### src/rtl/regfile_scoreboard_pkg.sv
// Shared definitions for the register file and its multdiv scoreboard.
package regfile_scoreboard_pkg;

    localparam int DEFAULT_DATA_WIDTH = 32;
    localparam int DEFAULT_ADDR_WIDTH = 5;
    localparam int DEFAULT_MD_TIMEOUT = 64;

    localparam logic [4:0] REG_ZERO    = 5'd0;
    localparam logic [4:0] REG_RSTATUS = 5'd30;
    localparam logic [4:0] REG_RA      = 5'd31;

    typedef enum logic {
        IDLE = 1'b0,
        BUSY = 1'b1
    } sb_state_e;

endpackage

### src/rtl/regfile_scoreboard_md_scoreboard.sv
// Tracks the single outstanding multdiv destination, raises decode stalls on
// RAW hazards against it, and clears itself if the result never arrives.
module md_scoreboard
    import regfile_scoreboard_pkg::*;
#(
    parameter int ADDR_WIDTH = DEFAULT_ADDR_WIDTH,
    parameter int MD_TIMEOUT = DEFAULT_MD_TIMEOUT
) (
    input  logic                  clk,
    input  logic                  rst_n,
    input  logic                  md_issue,
    input  logic [ADDR_WIDTH-1:0] md_rd,
    input  logic                  md_rdy,
    input  logic [ADDR_WIDTH-1:0] rd_a,
    input  logic [ADDR_WIDTH-1:0] rd_b,
    output logic                  hazard_stall,
    output logic                  md_busy,
    output logic                  md_timeout
);

    localparam int CNT_W = $clog2(MD_TIMEOUT);
    localparam logic [CNT_W-1:0]      WD_LAST  = CNT_W'(MD_TIMEOUT - 1);
    localparam logic [ADDR_WIDTH-1:0] ZERO_IDX = ADDR_WIDTH'(REG_ZERO);

    sb_state_e             state_r;
    logic [ADDR_WIDTH-1:0] pend_rd_r;
    logic [CNT_W-1:0]      wd_cnt_r;
    logic                  md_timeout_r;
    logic                  track_issue_s;
    logic                  rd_match_s;

    assign track_issue_s = md_issue && (md_rd != ZERO_IDX);

    // Scoreboard FSM with pending destination and watchdog counter.
    always_ff @(posedge clk or negedge rst_n) begin
        if (!rst_n) begin
            state_r      <= IDLE;
            pend_rd_r    <= ZERO_IDX;
            wd_cnt_r     <= '0;
            md_timeout_r <= 1'b0;
        end else begin
            md_timeout_r <= 1'b0;
            case (state_r)
                IDLE: begin
                    if (track_issue_s) begin
                        state_r   <= BUSY;
                        pend_rd_r <= md_rd;
                        wd_cnt_r  <= '0;
                    end
                end
                BUSY: begin
                    if (md_rdy) begin
                        // Back-to-back multdiv: retire the old one and track the new one.
                        if (track_issue_s) begin
                            pend_rd_r <= md_rd;
                            wd_cnt_r  <= '0;
                        end else begin
                            state_r <= IDLE;
                        end
                    end else if (wd_cnt_r == WD_LAST) begin
                        state_r      <= IDLE;
                        md_timeout_r <= 1'b1;
                    end else begin
                        wd_cnt_r <= wd_cnt_r + 1'b1;
                    end
                end
                default: begin
                    state_r <= IDLE;
                end
            endcase
        end
    end

    // Hazard detection against the pending destination.
    always_comb begin
        rd_match_s   = (rd_a == pend_rd_r) || (rd_b == pend_rd_r);
        md_busy      = (state_r == BUSY);
        hazard_stall = 1'b0;
        if ((state_r == BUSY) && !md_rdy) begin
            hazard_stall = rd_match_s;
        end else begin
            hazard_stall = 1'b0;
        end
    end

    assign md_timeout = md_timeout_r;

endmodule

### src/rtl/regfile_scoreboard.sv
// Architectural register file with write-to-read bypass and a multdiv
// scoreboard for decode-stage RAW stalls.
module regfile_scoreboard
    import regfile_scoreboard_pkg::*;
#(
    parameter int DATA_WIDTH = DEFAULT_DATA_WIDTH,
    parameter int ADDR_WIDTH = DEFAULT_ADDR_WIDTH,
    parameter int MD_TIMEOUT = DEFAULT_MD_TIMEOUT
) (
    input  logic                  clock,
    input  logic                  ctrl_reset_n,
    input  logic                  ctrl_writeEnable,
    input  logic [ADDR_WIDTH-1:0] ctrl_writeReg,
    input  logic [DATA_WIDTH-1:0] data_writeReg,
    input  logic [ADDR_WIDTH-1:0] ctrl_readRegA,
    input  logic [ADDR_WIDTH-1:0] ctrl_readRegB,
    output logic [DATA_WIDTH-1:0] data_readRegA,
    output logic [DATA_WIDTH-1:0] data_readRegB,
    input  logic                  md_issue,
    input  logic [ADDR_WIDTH-1:0] md_rd,
    input  logic                  md_RDY,
    output logic                  hazard_stall,
    output logic                  md_busy,
    output logic                  md_timeout
);

    localparam int NREGS = 2 ** ADDR_WIDTH;
    localparam logic [ADDR_WIDTH-1:0] ZERO_IDX = ADDR_WIDTH'(REG_ZERO);

    logic [DATA_WIDTH-1:0] mem_r [0:NREGS-1];

    // Read-port mux: zero register, bypass of the in-flight write, then storage.
    function automatic logic [DATA_WIDTH-1:0] read_port(
        input logic                  rst_active,
        input logic [ADDR_WIDTH-1:0] idx,
        input logic [DATA_WIDTH-1:0] stored,
        input logic                  we,
        input logic [ADDR_WIDTH-1:0] wreg,
        input logic [DATA_WIDTH-1:0] wdata
    );
        logic [DATA_WIDTH-1:0] val;
        val = '0;
        if (rst_active || (idx == ZERO_IDX)) begin
            val = '0;
        end else if (we && (wreg == idx)) begin
            val = wdata;
        end else begin
            val = stored;
        end
        return val;
    endfunction

    // Register storage; index 0 is never written so it stays zero.
    always_ff @(posedge clock or negedge ctrl_reset_n) begin
        if (!ctrl_reset_n) begin
            for (int i = 0; i < NREGS; i++) begin
                mem_r[i] <= '0;
            end
        end else if (ctrl_writeEnable && (ctrl_writeReg != ZERO_IDX)) begin
            mem_r[ctrl_writeReg] <= data_writeReg;
        end
    end

    // Combinational operand reads.
    always_comb begin
        data_readRegA = read_port(!ctrl_reset_n, ctrl_readRegA, mem_r[ctrl_readRegA],
                                  ctrl_writeEnable, ctrl_writeReg, data_writeReg);
        data_readRegB = read_port(!ctrl_reset_n, ctrl_readRegB, mem_r[ctrl_readRegB],
                                  ctrl_writeEnable, ctrl_writeReg, data_writeReg);
    end

    md_scoreboard #(
        .ADDR_WIDTH (ADDR_WIDTH),
        .MD_TIMEOUT (MD_TIMEOUT)
    ) u_md_scoreboard (
        .clk          (clock),
        .rst_n        (ctrl_reset_n),
        .md_issue     (md_issue),
        .md_rd        (md_rd),
        .md_rdy       (md_RDY),
        .rd_a         (ctrl_readRegA),
        .rd_b         (ctrl_readRegB),
        .hazard_stall (hazard_stall),
        .md_busy      (md_busy),
        .md_timeout   (md_timeout)
    );

endmodule

### config.mk
export PLATFORM = asap7
export DESIGN_NAME = regfile_scoreboard
export DESIGN_NICKNAME = d
export VERILOG_FILES = /design/src/rtl/regfile_scoreboard_pkg.sv /design/src/rtl/regfile_scoreboard_md_scoreboard.sv /design/src/rtl/regfile_scoreboard.sv
export SDC_FILE = /design/constraint.sdc
export NUM_CORES = 2
export LEC_CHECK = 0
export BUFFER_PORTS_ARGS = -buffer_cell BUFx2_ASAP7_75t_R
export CAP_MARGIN = 20
export CORE_ASPECT_RATIO = 1.25
export CORE_MARGIN = 1.2
export CORE_UTILIZATION = 40
export CORNER = TC
export CTS_CLUSTER_SIZE = 10
export DETAILED_ROUTE_END_ITERATION = 8
export GPL_ROUTABILITY_DRIVEN = 0
export HOLD_SLACK_MARGIN = 2.0
export PLACE_DENSITY = 0.71
export RECOVER_POWER = 100
export SLEW_MARGIN = 20
export SYNTH_ARGS = -nofsm -noshare
export SYNTH_HDL_FRONTEND = slang
export SYNTH_SLANG_ARGS = --single-unit
### constraint.sdc
# times in ps, capacitances in fF
create_clock -name clock -period 390 [get_ports clock]
set_input_delay 97.5 -clock clock [delete_from_list [all_inputs] [get_ports clock]]
set_output_delay 97.5 -clock clock [all_outputs]
set_load 1 [all_outputs]
==> flow_metrics.env <==
export IMPL_cp_top_family="buffers and inverters"
export IMPL_ff_latch_area_sq_um=381.0
export IMPL_die_y_microns=56.38
export IMPL_diodes=0
export IMPL_yosys_most_used_dff="DFFASRHQNx1"
export IMPL_path_class="primary input to async pin"
export IMPL_ir_drop_v=0.007338
export IMPL_cp_end_kind="async pin"
export IMPL_hold_violations=0
export IMPL_grt_pass1_wl_microns=44890
export IMPL_crit_buf_inv=8
export IMPL_leakage_nw=811.0
export IMPL_slew_headroom_pct=-15.41
export IMPL_ant_nets=0
export IMPL_finalCriticalPeriod_ps=533.0
export IMPL_period_share_pct=136.7
export IMPL_cts_sinks=1005
export IMPL_grt_max_degree=139
export IMPL_ys_warnings_count=1
export IMPL_critPathMaxFanout=115
export IMPL_cp_slowest_cell="BUFx4"
export IMPL_cp_data_required_time_ps=509
export IMPL_synth_comb_area_leader="compound AO/OA/AOI/OAI gates"
export IMPL_clockBufferDepth=3
export IMPL_cts_made_buffers=110
export IMPL_wl_microns=32770
export IMPL_die_x_microns=45.58
export IMPL_grt_usage_pct=14.63
export IMPL_num_rows=199
export IMPL_arrival_ps=652
export IMPL_nNetsFinal=8530
export IMPL_r2r_end="u_md_scoreboard.wd_cnt_r[1]"
export IMPL_synthDistinctLibCells=46
export IMPL_start_util_pct=40.27
export IMPL_setup_viol=336
export IMPL_crit_chain="BUFx2, BUFx2, BUFx2, BUFx24, BUFx2, BUFx4, BUFx24, BUFx24"
export IMPL_ys_ff_latch=1005
export IMPL_fmax_mhz=1876
export IMPL_drt_iter0_drc=2752
export IMPL_power_density_mw_per_mm2=11040
export IMPL_synth_simple_area_share_pct=21.80
export IMPL_outcome="finished, violations left"
export IMPL_crit_start="ctrl_reset_n"
export IMPL_setup_worst_path_end="mem_r[370]"
export IMPL_final_cells=8976
export IMPL_synth_xor_area_share_pct=0.3284
export IMPL_via_per_inst=8.778
export IMPL_synth_compound_area_share_pct=28.53
export IMPL_path_depth=8
export IMPL_n_fill_cell=10760
export IMPL_hold_path_class="primary input to register"
export IMPL_netlist_area_sq_um=932.4
export IMPL_violations="slew limit, setup timing"
export IMPL_finClkSkew_ps=4.061
export IMPL_rr_worst_depth=6
export IMPL_slowest_delay_ps=89
export IMPL_start_kind="primary input"
export IMPL_post_place_cells=8654
export IMPL_port_buffers=123
export IMPL_cts_clk_slew_worst_paths_ps=12
export IMPL_rsz0062_at_grt="true"
export IMPL_fin_util_pct=47.91
export IMPL_async_flop_share_pct=100.0
export IMPL_reg2reg_from="u_md_scoreboard.wd_cnt_r[0]"
export IMPL_htree_levels=3
export IMPL_grt_pass1_vias=66720
export IMPL_grt_overflow_total=0
export IMPL_cpMostUsedCell="BUFx2"
export IMPL_pin_count=124
export IMPL_area_growth_pct=18.98
export IMPL_synth_area_per_cell_sq_um=0.1316
export IMPL_hpwl_microns=21370
export IMPL_clk_insertion_delay_late_ps=104
export IMPL_slew_viol_final=117
export IMPL_num_vias=78790
export IMPL_cts_tree="built"
export IMPL_drive_above_1_share_pct=29.48
export IMPL_worst_pin_slew_ps=369.3
export IMPL_synth_adder_area_share_pct=0
export IMPL_dieArea_sq_mm=0.002570
export IMPL_design_area_sq_mm=0.001109
export IMPL_drv_cap=0
export IMPL_syn_instance_count=7087
export IMPL_drt_wirelength_per_cell_microns=3.651
export IMPL_ctsRootBufferMaster="BUFx16f"
export IMPL_fin_tns_setup_ps=-24591
export IMPL_drtPass1Iterations=5
export IMPL_multiInputGateArea_sq_um=474.8
export IMPL_drc=0
export IMPL_setup_ws_ps=-143.0
export IMPL_core_sq_mm=0.002315
export IMPL_r2r_slack_ps=128
export IMPL_synth_seq_area_share_pct=40.86
export IMPL_place_area_sq_mm=0.001023
-- flip-flops by register name, indices dropped and copies added (netlist names) --
signal                      count
mem_r                         992
u_md_scoreboard.md_busy         1
u_md_scoreboard.md_timeout      1
u_md_scoreboard.pend_rd_r       5
u_md_scoreboard.wd_cnt_r        6
-- worst min path at each step --
stage | cells after the start | from | to
floorplan | 1 | u_md_scoreboard.wd_cnt_r[5] | u_md_scoreboard.wd_cnt_r[5]
global placement | 1 | u_md_scoreboard.wd_cnt_r[5] | u_md_scoreboard.wd_cnt_r[5]
detailed placement | 1 | u_md_scoreboard.wd_cnt_r[5] | u_md_scoreboard.wd_cnt_r[5]
CTS | 2 | ctrl_reset_n | mem_r[424]
global route | 2 | data_writeReg[24] | mem_r[24]
finish | 2 | data_writeReg[24] | mem_r[24]
-- through the flow --
step	setup WS (ps)	total power [W]	hold slack [ps]
detailed placement	-127.3	0.007910	64.55
global placement	-132.3	0.007861	63.37
finish	-143.0	0.01225	24.54
floorplan	-20.15	0.007283	61.21
global route	-124.6	0.01250	17.03
CTS	-116.4	0.01213	9.146
-- cell families after synthesis --
group           Yosys count
compound gates         2539
simple gates           2297
buf+inv                1226
flops                  1005
xor+xnor                 19
other cells               1
-- metal layers --
layer	GRT usage (%)	vias up	routed length [microns]
M7	0.2298	-	49
M6	0.3185	19	108
M5	4.701	53	1614
M4	6.037	924	6236
M3	30.36	8421	16010
M2	30.26	43480	8750
M1	-	25900	-
-- cell type report --
class	count	area share, %
Multi-Input combinational cell	4857	42.80
Clock buffer	113	4.361
Timing Repair Buffer	976	11.04
Inverter	517	2.102
Tie cell	1005	3.963
Timing Repair inverter	1	0.01709
Sequential cell	1005	34.34
Clock inverter	4	0.07360
Tap cell	498	1.309
-- synth_stat cells, types with 7 or more instances --
cell	count	area share [%]
XNOR2x2	7	0.12
NAND2x1	705	6.6
AND3x1	98	0.92
AO22x1	7	0.099
NOR2x2	11	0.17
OA31x2	22	0.52
BUFx4f	12	0.15
INVx1	513	2.4
OA21x2	274	3.0
OR2x2	68	0.64
DFFASRHQNx1	1005	41
BUFx3	124	1.2
OAI22x1	24	0.38
OA222x2	10	0.19
OA33x2	38	0.59
AO32x1	18	0.23
OAI21x1	42	0.53
AOI211x1	21	0.39
BUFx6f	17	0.27
AO21x1	1256	12
OR3x1	99	0.93
OA211x2	692	8.7
AOI21x1	9	0.11
AND2x2	216	2.0
OR4x1	49	0.54
AO222x2	17	0.32
BUFx2	550	4.3
AO221x1	77	1.2
XOR2x2	11	0.19
OR5x1	17	0.21
AOI22x1	22	0.34
NOR2x1	1021	9.6
-- power breakdown --
group / leakage, nW / internal [W] / switching (W)
Clock: 80.0 / 0.00282 / 0.00129
Sequential: 185 / 0.00380 / 0.000789
Combinational: 546 / 0.00199 / 0.00157
-- layout by cell type, fill, tap and decap left out, types with 8 or more instances in the layout --
master / n
AND2x2: 191
AND2x4: 23
AND3x1: 97
AO21x1: 1254
AO221x1: 75
AO222x2: 17
AO32x1: 17
AOI211x1: 21
AOI21x1: 9
AOI22x1: 22
BUFx12f: 128
BUFx16f: 18
BUFx2: 184
BUFx24: 112
BUFx3: 406
BUFx4: 8
BUFx4f: 52
BUFx6f: 175
DFFASRHQNx1: 1005
INVx1: 504
NAND2x1: 696
NAND2x2: 11
NOR2x1: 1028
OA211x2: 692
OA21x2: 274
OA222x2: 10
OA31x2: 22
OA33x2: 38
OAI21x1: 42
OAI22x1: 24
OR2x2: 66
OR3x1: 99
OR4x1: 49
OR5x1: 17
TIEHIx1: 1005
XOR2x2: 11
-- what timing repair did --
| action | CTS | global route |
|---|---|---|
| hold buffers | 5 | 0 |
| setup buffers | 90 | 36 |
| pin swaps | 202 | 114 |
| endpoints found under the setup margin | 65 | 99 |
| gates cloned | 60 | 19 |
| gates resized for setup | 411 | 112 |
| hold endpoints to repair | 5 | 0 |
Note: power is estimated with default switching activity, not from simulation.
